--- config.mk ---
export PLATFORM = ihp-sg13g2
export DESIGN_NAME = cp0_exc_unit
export DESIGN_NICKNAME = d
export VERILOG_FILES = /design/src/rtl/cp0_pkg.sv /design/src/rtl/cp0_exc_unit_timer.sv /design/src/rtl/cp0_exc_unit.sv
export SDC_FILE = /design/constraint.sdc
export NUM_CORES = 1
export LEC_CHECK = 0
export BUFFER_PORTS_ARGS = -buffer_cell sg13g2_buf_2
export CAP_MARGIN = 20
export CORE_ASPECT_RATIO = 1.75
export CORE_UTILIZATION = 59
export DETAILED_ROUTE_END_ITERATION = 8
export PLACE_DENSITY = 0.95
export SLEW_MARGIN = 10
export SYNTH_ARGS = -nofsm -noshare
export SYNTH_HDL_FRONTEND = slang
export SYNTH_HIERARCHICAL = 1
export SYNTH_SLANG_ARGS = --single-unit
export TNS_END_PERCENT = 10
--- constraint.sdc ---
create_clock -name clk -period 2.8 [get_ports clk]
set_input_delay 0.14 -clock clk [delete_from_list [all_inputs] [get_ports clk]]
set_output_delay 0.14 -clock clk [all_outputs]
set_load 0.005 [all_outputs]
--- src/rtl/cp0_pkg.sv ---
// Shared definitions for the coprocessor-0 exception unit.
// Holds CP0 register numbers, Status/Cause bit positions, ExcCode values,
// the MTC0 write masks and a helper that packs the Cause register.
package cp0_pkg;

    // CP0 register numbers (rd field of MTC0/MFC0)
    localparam logic [4:0] CP0_BADVADDR = 5'd8;
    localparam logic [4:0] CP0_COUNT    = 5'd9;
    localparam logic [4:0] CP0_COMPARE  = 5'd11;
    localparam logic [4:0] CP0_STATUS   = 5'd12;
    localparam logic [4:0] CP0_CAUSE    = 5'd13;
    localparam logic [4:0] CP0_EPC      = 5'd14;

    // Status bit positions
    localparam int ST_IE    = 0;
    localparam int ST_EXL   = 1;
    localparam int ST_IM_LO = 8;
    localparam int ST_BEV   = 22;

    // Cause bit positions
    localparam int CA_BD     = 31;
    localparam int CA_TI     = 30;
    localparam int CA_IP_LO  = 8;
    localparam int CA_EXC_LO = 2;

    // Exception codes
    typedef enum logic [4:0] {
        EXC_INT  = 5'd0,
        EXC_ADEL = 5'd4,
        EXC_ADES = 5'd5,
        EXC_SYS  = 5'd8,
        EXC_BP   = 5'd9,
        EXC_RI   = 5'd10,
        EXC_OV   = 5'd12
    } exc_code_e;

    // Bits that MTC0 may write: Status {BEV, IM, EXL, IE}, Cause IP[1:0]
    localparam logic [31:0] STATUS_WMASK = 32'h0040_FF03;
    localparam logic [31:0] CAUSE_WMASK  = 32'h0000_0300;

    // Pack the Cause register from its fields; unlisted bits are zero.
    function automatic logic [31:0] pack_cause(
        input logic       bd,
        input logic       ti,
        input logic [7:0] ip,
        input logic [4:0] exc_code
    );
        logic [31:0] c;
        c                           = 32'h0000_0000;
        c[CA_BD]                    = bd;
        c[CA_TI]                    = ti;
        c[CA_IP_LO+7:CA_IP_LO]      = ip;
        c[CA_EXC_LO+4:CA_EXC_LO]    = exc_code;
        return c;
    endfunction

endpackage

--- src/rtl/cp0_exc_unit_timer.sv ---
// Count/Compare timer for CP0.
// Ports: clk, rst_n (async active-low), count_we_i/compare_we_i load strobes
// with wdata_i, count_o/compare_o current values, ti_o timer interrupt flag.
// Count advances once every COUNT_DIV clocks; TI latches on Count==Compare.
module cp0_timer #(
    parameter int COUNT_DIV = 2
) (
    input  logic        clk,
    input  logic        rst_n,
    input  logic        count_we_i,
    input  logic        compare_we_i,
    input  logic [31:0] wdata_i,
    output logic [31:0] count_o,
    output logic [31:0] compare_o,
    output logic        ti_o
);

    localparam int DIV_W = (COUNT_DIV > 1) ? $clog2(COUNT_DIV) : 1;
    localparam logic [DIV_W-1:0] DIV_LAST = DIV_W'(COUNT_DIV - 1);

    logic [DIV_W-1:0] div_q, div_d;
    logic [31:0]      count_q, count_d;
    logic [31:0]      compare_q, compare_d;
    logic             ti_q, ti_d;
    logic             div_wrap_s;

    // Next-state for divider, Count, Compare and TI
    always_comb begin
        div_d      = div_q;
        count_d    = count_q;
        compare_d  = compare_q;
        ti_d       = ti_q;
        div_wrap_s = (div_q == DIV_LAST);

        if (count_we_i) begin
            count_d = wdata_i;
            div_d   = {DIV_W{1'b0}};
        end else if (div_wrap_s) begin
            count_d = count_q + 32'd1;
            div_d   = {DIV_W{1'b0}};
        end else begin
            div_d   = div_q + {{(DIV_W-1){1'b0}}, 1'b1};
        end

        if (compare_we_i) begin
            compare_d = wdata_i;
        end else begin
            compare_d = compare_q;
        end

        // A Compare write clears TI even if the match happens the same cycle
        if (compare_we_i) begin
            ti_d = 1'b0;
        end else if (count_q == compare_q) begin
            ti_d = 1'b1;
        end else begin
            ti_d = ti_q;
        end
    end

    // Timer state registers
    always_ff @(posedge clk or negedge rst_n) begin
        if (!rst_n) begin
            div_q     <= {DIV_W{1'b0}};
            count_q   <= 32'h0000_0000;
            compare_q <= 32'hFFFF_FFFF;
            ti_q      <= 1'b0;
        end else begin
            div_q     <= div_d;
            count_q   <= count_d;
            compare_q <= compare_d;
            ti_q      <= ti_d;
        end
    end

    assign count_o   = count_q;
    assign compare_o = compare_q;
    assign ti_o      = ti_q;

endmodule

--- src/rtl/cp0_exc_unit.sv ---
// Coprocessor-0: BadVAddr, Count, Compare, Status, Cause, EPC.
// Ports: clk, rst_n (async active-low); MTC0 write (mtc0_we_i, rd_i, wdata_i);
// MFC0 read rdata_o (combinational from rd_i); hw_int_i interrupt lines;
// exception commit (exc_valid_i, exc_code_i, exc_pc_i, exc_bd_i,
// exc_badvaddr_we_i, exc_badvaddr_i); eret_i; int_req_o; epc/status/cause outs.
// Same-cycle priority: exception > ERET > MTC0. Timer and IP sampling always run.
module cp0_exc_unit
    import cp0_pkg::*;
#(
    parameter int          NUM_HW_INT   = 6,
    parameter int          COUNT_DIV    = 2,
    parameter logic [31:0] RESET_STATUS = 32'h0040_0000
) (
    input  logic                  clk,
    input  logic                  rst_n,
    input  logic                  mtc0_we_i,
    input  logic [4:0]            rd_i,
    input  logic [31:0]           wdata_i,
    output logic [31:0]           rdata_o,
    input  logic [NUM_HW_INT-1:0] hw_int_i,
    input  logic                  exc_valid_i,
    input  logic [4:0]            exc_code_i,
    input  logic [31:0]           exc_pc_i,
    input  logic                  exc_bd_i,
    input  logic                  exc_badvaddr_we_i,
    input  logic [31:0]           exc_badvaddr_i,
    input  logic                  eret_i,
    output logic                  int_req_o,
    output logic [31:0]           epc_out_o,
    output logic [31:0]           status_out_o,
    output logic [31:0]           cause_out_o
);

    logic [31:0]           status_q, status_d;
    logic [31:0]           epc_q, epc_d;
    logic [31:0]           badvaddr_q, badvaddr_d;
    logic                  bd_q, bd_d;
    logic [4:0]            exc_code_q, exc_code_d;
    logic [1:0]            sw_ip_q, sw_ip_d;
    logic [NUM_HW_INT-1:0] hw_q;

    logic                  mtc0_win_s;
    logic [31:0]           count_s, compare_s, cause_s;
    logic                  ti_s;
    logic [7:0]            ip_s;

    // MTC0 only takes effect when no exception or ERET commits this cycle
    assign mtc0_win_s = mtc0_we_i & ~exc_valid_i & ~eret_i;

    cp0_timer #(
        .COUNT_DIV (COUNT_DIV)
    ) u_timer (
        .clk          (clk),
        .rst_n        (rst_n),
        .count_we_i   (mtc0_win_s && (rd_i == CP0_COUNT)),
        .compare_we_i (mtc0_win_s && (rd_i == CP0_COMPARE)),
        .wdata_i      (wdata_i),
        .count_o      (count_s),
        .compare_o    (compare_s),
        .ti_o         (ti_s)
    );

    // Interrupt-pending vector; with six hardware lines the top line shares IP[7] with TI
    always_comb begin
        ip_s      = 8'h00;
        ip_s[1:0] = sw_ip_q;
        for (int i = 0; i < NUM_HW_INT; i++) begin
            ip_s[2+i] = hw_q[i];
        end
        ip_s[7] = ip_s[7] | ti_s;
    end

    assign cause_s = pack_cause(bd_q, ti_s, ip_s, exc_code_q);

    // Next-state for exception entry, ERET and MTC0 writes
    always_comb begin
        status_d   = status_q;
        epc_d      = epc_q;
        badvaddr_d = badvaddr_q;
        bd_d       = bd_q;
        exc_code_d = exc_code_q;
        sw_ip_d    = sw_ip_q;

        if (exc_valid_i) begin
            status_d[ST_EXL] = 1'b1;
            exc_code_d       = exc_code_i;
            // A nested exception keeps the original return point
            if (!status_q[ST_EXL]) begin
                epc_d = exc_bd_i ? (exc_pc_i - 32'd4) : exc_pc_i;
                bd_d  = exc_bd_i;
            end else begin
                epc_d = epc_q;
                bd_d  = bd_q;
            end
            if (exc_badvaddr_we_i) begin
                badvaddr_d = exc_badvaddr_i;
            end else begin
                badvaddr_d = badvaddr_q;
            end
        end else if (eret_i) begin
            status_d[ST_EXL] = 1'b0;
        end else if (mtc0_we_i) begin
            case (rd_i)
                CP0_STATUS: status_d = wdata_i & STATUS_WMASK;
                CP0_CAUSE:  sw_ip_d  = wdata_i[CA_IP_LO+1:CA_IP_LO];
                CP0_EPC:    epc_d    = wdata_i;
                default:    status_d = status_q;
            endcase
        end else begin
            status_d = status_q;
        end
    end

    // Architectural state and hardware-interrupt sampling registers
    always_ff @(posedge clk or negedge rst_n) begin
        if (!rst_n) begin
            status_q   <= RESET_STATUS & STATUS_WMASK;
            epc_q      <= 32'h0000_0000;
            badvaddr_q <= 32'h0000_0000;
            bd_q       <= 1'b0;
            exc_code_q <= 5'd0;
            sw_ip_q    <= 2'b00;
            hw_q       <= {NUM_HW_INT{1'b0}};
        end else begin
            status_q   <= status_d;
            epc_q      <= epc_d;
            badvaddr_q <= badvaddr_d;
            bd_q       <= bd_d;
            exc_code_q <= exc_code_d;
            sw_ip_q    <= sw_ip_d;
            hw_q       <= hw_int_i;
        end
    end

    // MFC0 read mux
    always_comb begin
        rdata_o = 32'h0000_0000;
        case (rd_i)
            CP0_BADVADDR: rdata_o = badvaddr_q;
            CP0_COUNT:    rdata_o = count_s;
            CP0_COMPARE:  rdata_o = compare_s;
            CP0_STATUS:   rdata_o = status_q;
            CP0_CAUSE:    rdata_o = cause_s;
            CP0_EPC:      rdata_o = epc_q;
            default:      rdata_o = 32'h0000_0000;
        endcase
    end

    assign int_req_o    = status_q[ST_IE] & ~status_q[ST_EXL]
                        & (|(ip_s & status_q[ST_IM_LO+7:ST_IM_LO]));
    assign epc_out_o    = epc_q;
    assign status_out_o = status_q;
    assign cause_out_o  = cause_s;

endmodule

# Word-level counts from Yosys, hierarchy flattened
# Cells that the tools add are included.
[totals] n_memories=0 latchBits=0 mem_bits_ro=0 reg_bits=155 wordCells=65 mem_bits_rw=0 output_inout_bits=129
[classes] add_sub_neg=3 multipliers=0 n_eq_ne=9 n_div=0 order_cmp=0 n_mux=17 bitwise=9 shifts=0 n_reduce_logical=15
[ops] operator="two-way mux 32 bit" count=8
[ops] operator="one-hot mux 32 bit (6 select lines)" count=1
[ops] operator="adder 32 x 1 -> 32 bit (second input constant)" count=1
[ops] operator="== test 32 bit" count=1
[ops] operator="subtractor 32 x 3 -> 32 bit (second input constant)" count=1
[ops] operator="== test 5 x 4 -> 1 bit (second input constant)" count=6
[ops] operator="AND reduction 4 bit" count=3
[ops] operator="AND 8 bit" count=1
[ops] operator="nonzero test 2 bit" count=4
[ops] operator="OR reduction 8 bit" count=1
[ops] operator="two-way mux 1 bit" count=6
[ops] operator="AND reduction 2 bit" count=3
[ops] operator="nonzero test 3 bit" count=2
[ops] operator="AND 1 bit" count=4
[ops] operator="two-way mux 2 bit" count=2
[ops] operator="!= test 2 bit (second input constant)" count=2
[ops] operator="inverter 1 bit" count=3
[ops] operator="logical AND 1 bit" count=2
[ops] operator="adder 1 bit (second input constant)" count=1
[ops] operator="OR 1 bit" count=1

# Longest topological paths before layout
# Gate-level depths: netlist of run 1.
[depth] word_depth=5 depth_mapped=9 ltp_nobuf=5

# Modules after synthesis
# Netlist of run 1, hierarchy kept.
[by_module_without_submodules] mod="cp0_exc_unit" cells_each=581 instances=1 area_per_inst_um2=9584.2
[by_module_without_submodules] mod="cp0_timer" cells_each=374 instances=1 area_per_inst_um2=6216.1

# Least setup slack after synthesis of run 1
# Ideal clock, no wire load.
[synth_path] path_type="input to register" startpoint="input port rd_i[4]" endpoint="register u_timer.count_q[2] (netlist: u_timer/count_o[2])" setup_slack_ps=1490 t_required_ps=2672 path_stages=8 t_arrival_ps=1181 path_buffers=3 cell_sequence="nand2b_1 -> nor3_2 -> buf_1 -> and2_1 -> buf_1 -> buf_1 -> nand2_1 -> o21ai_1"
[synth_between] elab_chain_cells=3 elab_cells_between_ends=4 classes_between="1 x eq/ne; 1 x mux; 2 x reduce/logical"
[synth_lines] item="start, declared" line="cp0_exc_unit.sv:17" source="input logic [4:0] rd_i,"
[synth_lines] item="== test 5 x 4 -> 1 bit *" line="cp0_exc_unit.sv:55" source=".count_we_i (mtc0_win_s && (rd_i == CP0_COUNT)),"
[synth_lines] item="logical AND 1 bit *" line="cp0_exc_unit.sv:55"
[synth_lines] item="two-way mux 32 bit / nonzero test 2 bit (equally long branches)"
[synth_lines] item="end signal, assigned" line="cp0_exc_unit_timer.sv:70" source="count_q <= count_d;"
[synth_lines] item="end, declared" line="cp0_exc_unit_timer.sv:22" source="logic [31:0] count_q, count_d;"
# Every way passes the cells marked *; elsewhere a longest branch is shown, timed or not.
# A chain may end at the register's enable or synchronous reset.

# Worst setup path in the final report of run 1
[layout_path] startpoint="input port eret_i" endpoint="register u_timer.count_q[14] (netlist: u_timer/count_o[14])"
[layout_between] elab_chain_cells=4 elab_cells_between_ends=5 classes_between="1 x mux; 2 x bitwise; 2 x reduce/logical"
[layout_lines] item="start, declared" line="cp0_exc_unit.sv:27" source="input logic eret_i,"
[layout_lines] item="inverter 1 bit (no source line) *"
[layout_lines] item="AND 1 bit *" line="cp0_exc_unit.sv:48" source="assign mtc0_win_s = mtc0_we_i & ~exc_valid_i & ~eret_i;"
[layout_lines] item="logical AND 1 bit *" line="cp0_exc_unit.sv:55"
[layout_lines] item="two-way mux 32 bit / nonzero test 2 bit (equally long branches)"
# Marks and branches as above.

==> results of run 1 <==
[path summary, 6_finish.rpt]
| path | slack [ps] | end | from |
|---|---|---|---|
| worst max-delay path | 1050 | u_timer/count_o[14] | eret_i |
| worst min-delay path | 7 | epc_out_o[28] | exc_pc_i[28] |
| worst max register to register | 1200 | u_timer/count_o[22] | u_timer/count_o[1] |
| worst min register to register | 320 | epc_out_o[0] | epc_out_o[0] |
| max in group asynchronous | 1910 | epc_out_o[6] | rst_n |
| min in group asynchronous | 30 | badvaddr_q[14] | rst_n |
[cell usage after synthesis, types with 4 or more instances]
master / count / area [sq um]
a21oi_1: 50 / 453.6
a221oi_1: 8 / 116.1
a22oi_1: 81 / 878.7
and2_1: 9 / 81.65
and3_1: 4 / 50.80
and4_1: 4 / 58.06
buf_1: 87 / 631.4
buf_2: 5 / 45.36
buf_4: 7 / 101.6
buf_8: 4 / 94.35
dfrbpq_1: 155 / 7593
inv_1: 58 / 315.7
mux2_1: 61 / 1107
nand2_1: 84 / 609.6
nand2b_1: 6 / 54.43
nand3_1: 34 / 308.4
nand4_1: 19 / 206.8
nor2_1: 56 / 406.4
nor3_1: 25 / 226.8
nor3_2: 4 / 65.32
nor4_1: 14 / 152.4
nor4_2: 4 / 87.09
o21ai_1: 60 / 544.3
or2_1: 4 / 36.29
or3_1: 7 / 88.91
xnor2_1: 32 / 464.5
xor2_1: 56 / 812.9
[flip-flops by register name, summed over array words and instances, names as in the netlist]
name	count
u_timer/ti_o	1
u_timer/count_o	32
exc_code_q	5
hw_q	6
sw_ip_q	2
bd_q	1
status_out_o	11
epc_out_o	32
u_timer/div_q	1
badvaddr_q	32
u_timer/compare_o	32
[routing by layer]
| layer | up-vias | global-route usage | part of all wire | wire [microns] |
|---|---|---|---|---|
| Metal1 | 4128 | - | - | - |
| Metal2 | 4639 | 0.4533 | 0.44 | 23030 |
| Metal3 | 1067 | 0.2186 | 0.38 | 19790 |
| Metal4 | 32 | 0.06947 | 0.19 | 9773 |
| Metal5 | - | 0 | 0.0027 | 142 |
[final cells by class]
class	count	share of cell area
Multi-Input combinational cell	638	0.3400
Sequential cell	155	0.3680
Timing Repair Buffer	383	0.1891
Clock buffer	49	0.07290
Tie cell	38	0.01337
Clock inverter	5	0.001319
Inverter	58	0.01530
[power groups by stage]
stage                     Sequential [uW]  Combinational (uW)  Clock (uW)
final                                3700                 823        2540
after global routing                 3720                 871        2610
after CTS                            3680                 783        2480
after detailed placement             3680                 684           0
after global placement               3670                 655           0
after floorplan                      3590                 384           0
[layout by cell type (no fill, tap or decap), drive strengths merged, types with 6 or more instances in the layout]
cell	synthesis	layout
buf	103	350
and2	9	9
o21ai	60	60
nor3	29	29
xor2	56	56
tielo	1	38
mux2	61	61
dlygate4sd3	0	82
nand2b	7	7
nand2	87	87
or3	7	7
nor2	56	56
xnor2	32	32
a221oi	8	8
a22oi	81	81
and4	6	6
nand4	19	19
nor4	18	18
a21oi	50	50
dfrbpq	155	155
inv	58	63
nand3	34	34
[cell families (layout without fill, tap and decap cells)]
logic type / Yosys count / after routing / share of synthesized area
compound gates: 201 / 201 / 0.1277
xor+xnor: 88 / 88 / 0.08084
buf+inv: 161 / 495 / 0.07522
flops: 155 / 155 / 0.4806
mux: 61 / 61 / 0.07005
other cells: 1 / 38 / 0.0004593
simple gates: 288 / 288 / 0.1651
[worst max-delay path, cell delays in order]
cell and delay (ps):
dlygate4sd3_1 370, buf_2 90, nand2b_1 100, nor2_1 260, and2_1 190, buf_1 220, buf_1 220, buf_1 200
nand2_1 90, o21ai_1 80
[timing repair]
action	in CTS	in global routing
hold endpoints to repair	110	0
hold buffers	82	0
endpoints found under the setup margin	0	0
resized for setup	0	0
[metrics by stage]
stage	total power, uW	cells	cell area, sq um	setup WS [ps]	hold WS (ps)
2_1_floorplan	3971	992	16070	1490	172.2
3_3_place_gp	4322	1190	17760	1221	230.5
3_5_place_dp	4366	1190	17760	1161	231.1
4_1_cts	6935	1326	20630	1137	0.1740
5_1_grt	7201	1326	20630	1025	0.1073
6_report	7055	1326	20630	1054	6.787
==> impl_metrics.toml, run 1 <==
[pwr]
intPower_uw = 5520
power_density_nw_per_um2 = 341.9
swShare = 0.2175
pwr-share-clk = 0.360
cellLeakagePower_uw = 0.5525
comb_power_share = 0.117
p_switching_uw = 1534
vdd_drop_max_v = 0.007263
p_seq_frac = 0.524

[placed_design]
port_buffers = 209
dp_hpwl_microns = 35180
place_congestion = 0.5828

[floorplan]
coreArea_sq_um = 26110
initial_core_util = 0.6052
die_h_microns = 251.5
die_x_microns = 158.7
core.rowCount = 56
ios = 248
nWellTaps = 0
die_area_sq_um = 39920

[route]
initialDrtViolationCount = 999
wl_per_cell_microns = 39.77
via_per_inst = 7.440
postRouteAntennaNets = 0
totalWireLength_microns = 52730
drcViolationCount = 0
drtPass1Iterations = 5
via_count = 9866

[setup_path]
critical_path.max_fanout = 8
end_kind = "register"
crit_type = "input pin to register"
arrival_ps = 1970
critPathLaunchType = "input pin"
reg2reg_depth = 6
crit_required_ps = 3020

[final_layout]
final_nets = 1442
area_growth_pct = 30.56
layout-drive-gt1-share = 0.2059
seq_area_sq_um = 7593
post-route-util = 0.7902
n_antenna_cell = 0
multiInputGateArea_sq_um = 7014
fillCellCount = 858

[sta]
drv_fanout = 1
finalSetupTns_ps = 0
fin_crit_sh = 0.6237
fmax_mhz = 572.6
fin_skew_ps = 6.521
slew_headroom = 0.8394
hold_viol = 0
final_max_slew_viol_count = 0
worst_pin_slew_ps = 402.7
period_minus_slack_ps = 1746
rsz0062_at_grt = "no"
setup_violations = 0

[clock_tree]
cts_buffers = 49
post-cts-setup-buffers = 0
clkLatencyLatePin_ps = 380
htreeDepth = 5
clock_sinks = 155
cts-root-buf = "buf_8"
cts_tree = "done"
clockBufferDepth = 3
clkTransAtPathRegs_ps = 30

[synth]
syn_inst = 955
synthDistinctLibCells = 36
ys_seq_elements = 155
syn-mean-instance-area_sq_um = 16.55
yosysSeqAreaShare = 0.4806
syn-cell-area_sq_um = 15800
yosysWarnings = 4
dominantRegCellSynth = "dfrbpq_1"

[min_path]
min_path_cells = 3
hold_class = "input pin to register"

[global_routing]
grt-ovfl-total = 0
antenna_found_initial = 0
grt_pass1_vias = 9090
grt_pass1_wl_microns = 75660
grt_start_max_net_pins = 17
grt_usage = 0.1750

[outcome]
violations = "max-fanout violations"
status = "finished with violations"

[job]
maxCapViolations = 0
No activity file was read; power rests on OpenSTA's default activity.
==> run 2, diff against run 1 <==
Settings changed: CORE_UTILIZATION 59 to 49, PLACE_DENSITY 0.95 to 0.86.
Clock period 2.8 ns to 1.6 ns, I/O delays scaled along.
==> impl_metrics.toml, run 2 (synthesis results as in run 1) <==
[outcome]
violations = "max-fanout violations"
status = "finished with violations"

[setup_path]
critPathLaunchType = "input pin"
r2r_end = "u_timer/count_o[24]"
regToRegSetupSlack_ps = 220
cp_slowest_cell = "buf_1"
arrival_ps = 1330
crit_chain = "buf_2 -> nand2b_1 -> nor3_2 -> buf_1 -> buf_1 -> buf_1 -> a22oi_1 -> nand2_1 -> buf_2"
critical_path.max_fanout = 8
crit_top_cell = "buf_1"
cpPeakStageDelay_ps = 220
critPathCapture = "rdata_o[24]"
end_kind = "primary output"
rr_startpoint = "u_timer/count_o[5]"
setup.worst_path.start = "rd_i[4]"
reg2reg_depth = 6
crit_required_ps = 1520
crit_type = "input pin to primary output"

[final_layout]
final_common_cell = "buf_2"
final_cell_mix = "buf_2 (223), dfrbpq_1 (155), dlygate4sd3_1 (102)"
stdcell_area_sq_um = 21190
final_nets = 1487
layout-drive-gt1-share = 0.2115
post-route-util = 0.6679
n_antenna_cell = 0
area_growth_pct = 34.08

[sta]
hold_slack_ps = 16.23
fmax_mhz = 706.9
drv_fanout = 1
setup_violations = 0
slew_headroom = 0.8673
fin_crit_sh = 0.8841
rsz0062_at_grt = "no"
fin_skew_ps = 10.51
worst_pin_slew_ps = 332.7
period_minus_slack_ps = 1415
finalSetupTns_ps = 0
final_max_slew_viol_count = 0
hold_viol = 0

[global_routing]
grt_pass1_vias = 8886
antenna_found_initial = 0
grt-ovfl-total = 0
grt_pass1_wl_microns = 69780
grt_start_max_net_pins = 17
grt_usage = 0.1367

[clock_tree]
cts_buffers = 49
clock_sinks = 155
clkLatencyLatePin_ps = 370
ctsResizeCount = 0
cts_tree = "done"
clkTransAtPathRegs_ps = 30
cts-root-buf = "buf_8"
htreeDepth = 5
clockBufferDepth = 3

[pwr]
p_switching_uw = 2516
vdd_drop_max_v = 0.01452
swShare = 0.2061
cellLeakagePower_uw = 0.8523
power_density_nw_per_um2 = 576.3
p_seq_frac = 0.524
comb_power_share = 0.119
power_uw = 12210
pwr-share-clk = 0.357
intPower_uw = 9694

[placed_design]
dp_hpwl_microns = 35930
placed_area_sq_um = 17970
place_congestion = 0.5966
port_buffers = 209

[min_path]
min_path_cells = 4
hold_class = "input pin to register"

[route]
routed-wl-metal4_microns = 5942
wl_metal2_microns = 23800
via_count = 9409
wl_per_cell_microns = 35.47
drtPass1Iterations = 5
dr_wl_metal3_microns = 18880
via_per_inst = 6.863
drcViolationCount = 0
totalWireLength_microns = 48630
postRouteAntennaNets = 0
initialDrtViolationCount = 804

[floorplan]
die_x_microns = 170.8
nWellTaps = 0
core.rowCount = 62
ios = 248
initial_core_util = 0.4982
die_h_microns = 272.6
die_area_sq_um = 46540
coreArea_sq_um = 31720

[job]
maxCapViolations = 0
-- run 2: cell count changes in the layout (fill, tap and decap cells not counted) --
| cell | delta |
|---|---|
| buf_1 | +8 |
| buf_2 | +14 |
| buf_4 | +3 |
| dlygate4sd3_1 | +20 |
-- run 2: repair_timing --
item / CTS / global route
setup endpoints to repair: 0 / 2
setup buffers: 0 / 3
hold endpoints to repair: 145 / 0
hold buffers: 102 / 0
-- run 2: critical path: cells and delay by family --
family / cells / cell delay (ps)
simple gates: 3 / 400
compound gates: 1 / 100
buf+inv: 5 / 740
-- run 2: cell type report --
cell class	count	area, sq um
Fill cell	1384	10530
Clock inverter	5	27.22
Multi-Input combinational cell	638	7014
Tie cell	38	275.8
Inverter	58	315.7
Sequential cell	155	7593
Timing Repair Buffer	428	4458
Clock buffer	49	1504
-- run 2: worst min path at each step --
stage          slack [ps]         start             to
3_5_place_dp          170   hw_int_i[4]        hw_q[4]
3_3_place_gp          170   hw_int_i[3]        hw_q[3]
4_1_cts                 6  exc_pc_i[14]  epc_out_o[15]
5_1_grt                20  exc_pc_i[10]  epc_out_o[11]
6_report               20  exc_pc_i[10]  epc_out_o[13]
2_1_floorplan         110   hw_int_i[0]        hw_q[0]
-- run 2: metrics by stage --
stage	setup WS, ps	std cells
after floorplan	350.5	992
after global placement	233.9	1212
after detailed placement	174.5	1212
after CTS	128.5	1368
after global routing	94.00	1371
final	185.4	1371
-- run 2: power groups by stage --
stage                     sequential (uW)  clock, uW  combinational [uW]
after floorplan                      6280          0                 672
after global placement               6390          0                1190
after detailed placement             6410          0                1230
after CTS                            6380       4310                1420
after global routing                 6440       4490                1550
final                                6400       4360                1450
-- run 2: layer usage --
metal   vias up  track usage  share of wire
Metal1     4217            -              -
Metal2     4540       0.3605           0.49
Metal3      652       0.1803           0.39
Metal5        -            0              0
Metal4        0      0.02768           0.12
==> run 3, diff against run 2 <==
==> constraint.sdc (replaced) <==
create_clock -name clk -period 1.6 [get_ports clk]
set_input_delay 0.08 -clock clk [delete_from_list [all_inputs] [get_ports clk]]
set_output_delay 0.08 -clock clk [all_outputs]
set_load 0.01 [all_outputs]
==> impl_metrics.toml, run 3 (synthesis results as in run 1) <==
[sta]
rsz0062_at_grt = "no"
fmax_mhz = 658.7
hold_viol = 0
worst_pin_slew_ps = 308.6
finalSetupTns_ps = 0
final_max_slew_viol_count = 0
period_minus_slack_ps = 1518
fin_crit_sh = 0.9489
setup_violations = 0
fin_skew_ps = 11.40
drv_fanout = 1
slew_headroom = 0.8769

[job]
maxCapViolations = 0

[setup_path]
crit_required_ps = 1830
end_kind = "register"
crit_type = "input pin to register"
reg2reg_depth = 6
regToRegSetupSlack_ps = 100
cp_slowest_cell = "dlygate4sd3_1"
critical_path.max_fanout = 6
crit_chain = "dlygate4sd3_1 -> buf_2 -> nor4_2 -> nand4_1 -> buf_2 -> nor4_2 -> xnor2_1 -> dlygate4sd3_1 -> a221oi_1"
setup.worst_path.start = "exc_pc_i[12]"
r2r_end = "u_timer/count_o[24]"
path_buf_inv = 4
arrival_ps = 1750
rr_startpoint = "u_timer/count_o[1]"
cpPeakStageDelay_ps = 390
critPathLaunchType = "input pin"
crit_family = "buffers and inverters"

[min_path]
hold_class = "input pin to register"
min_path_cells = 3
min_to = "epc_out_o[11]"
hold_path_startpoint = "exc_pc_i[11]"

[floorplan]
core.rowCount = 62
die_h_microns = 272.6
nWellTaps = 0
die_area_sq_um = 46540
die_x_microns = 170.8
initial_core_util = 0.4982
ios = 248
coreArea_sq_um = 31720

[outcome]
violations = "max-fanout violations"
status = "finished with violations"

[clock_tree]
clockBufferDepth = 3
cts-root-buf = "buf_8"
htreeDepth = 5
clkLatencyLatePin_ps = 370
clock_sinks = 155
cts_tree = "done"
clkTransAtPathRegs_ps = 30
cts_buffers = 49

[placed_design]
dp_hpwl_microns = 36030
placed_area_sq_um = 18070
port_buffers = 209
place_congestion = 0.5918
dp.cells = 1214

[route]
drcViolationCount = 0
drtPass1Iterations = 5
initialDrtViolationCount = 832
via_count = 9511
wl_per_cell_microns = 35.34
totalWireLength_microns = 48690
postRouteAntennaNets = 0
via_per_inst = 6.902

[global_routing]
use_metal3 = 0.1827
metal2_usage = 0.3647
top_usage_layer = "Metal2"
antenna_found_initial = 0
grt_pass1_vias = 8910
grt_start_max_net_pins = 17
grt_usage = 0.1379
grt-ovfl-total = 0
grt_pass1_wl_microns = 70350
use_metal4 = 0.02575

[pwr]
vdd_drop_max_v = 0.01607
power_density_nw_per_um2 = 574.8
cellLeakagePower_uw = 0.8457

[final_layout]
fin_cells = 1378
layout-drive-gt1-share = 0.2163
final_cell_mix = "buf_2 (222), dfrbpq_1 (155), dlygate4sd3_1 (105)"
final_common_cell = "buf_2"
stdcell_area_sq_um = 21390
fillCellCount = 1362
n_antenna_cell = 0
area_growth_pct = 35.33
final_nets = 1494
run 3: stage by stage:
step,utilization,hold slack (ps),power [uW],setup slack [ps]
final,0.6742,26.76,12290,81.78
after global routing,0.6742,12.19,12600,9.981
after CTS,0.6714,4.514,12190,26.73
after detailed placement,0.5695,171.0,7715,137.5
after global placement,0.5693,171.1,7660,252.5
after floorplan,-,112.2,7000,350.5
run 3: worst register-to-register path: cells and delay by family, from the launching register on:
family / cells / stage delay, ps
xor gates and xnor gates: 1 / 130
AOI/OAI and AO/OA: 1 / 100
buffers and inverters: 1 / 190
DFF: 1 / 270
and+or+nand+nor: 3 / 670
run 3: worst max path at each step:
stage	endpoint	slack [ps]	cells after the start
global placement	epc_out_o[17]	250	7
CTS	epc_out_o[29]	30	9
global route	epc_out_o[29]	10	9
floorplan	u_timer/count_o[2]	350	8
detailed placement	u_timer/compare_o[22]	140	9
finish	epc_out_o[29]	80	9
run 3: metal layers:
| layer | wire length, microns | up-vias | part of all wire |
|---|---|---|---|
| Metal1 | - | 4243 | - |
| Metal4 | 5928 | 3 | 0.12 |
| Metal3 | 19190 | 720 | 0.39 |
| Metal2 | 23540 | 4545 | 0.48 |
| Metal5 | 28 | - | 0.00058 |
run 3: where the power goes:
part	switching [uW]	internal [uW]	total [uW]
Sequential	424	5960	6380
Combinational	775	780	1560
Clock	1380	2970	4350
run 3: final cells by class:
cell class / instances / area, sq um / area share
inverters: 58 / 315.7 / 0.01476
clock buffers: 49 / 1504 / 0.07033
multi-input cells: 638 / 7047 / 0.3295
clock inverters: 5 / 27.22 / 0.001273
repair buffers: 435 / 4623 / 0.2162
flip-flops and latches: 155 / 7593 / 0.3551
tie cells: 38 / 275.8 / 0.01290
run 3: what timing repair did:
item,in CTS,in global routing
gates resized for setup,0,5
hold buffers,104,1
setup buffers,0,5
setup endpoints to repair,0,4
endpoints found under the hold margin,146,1
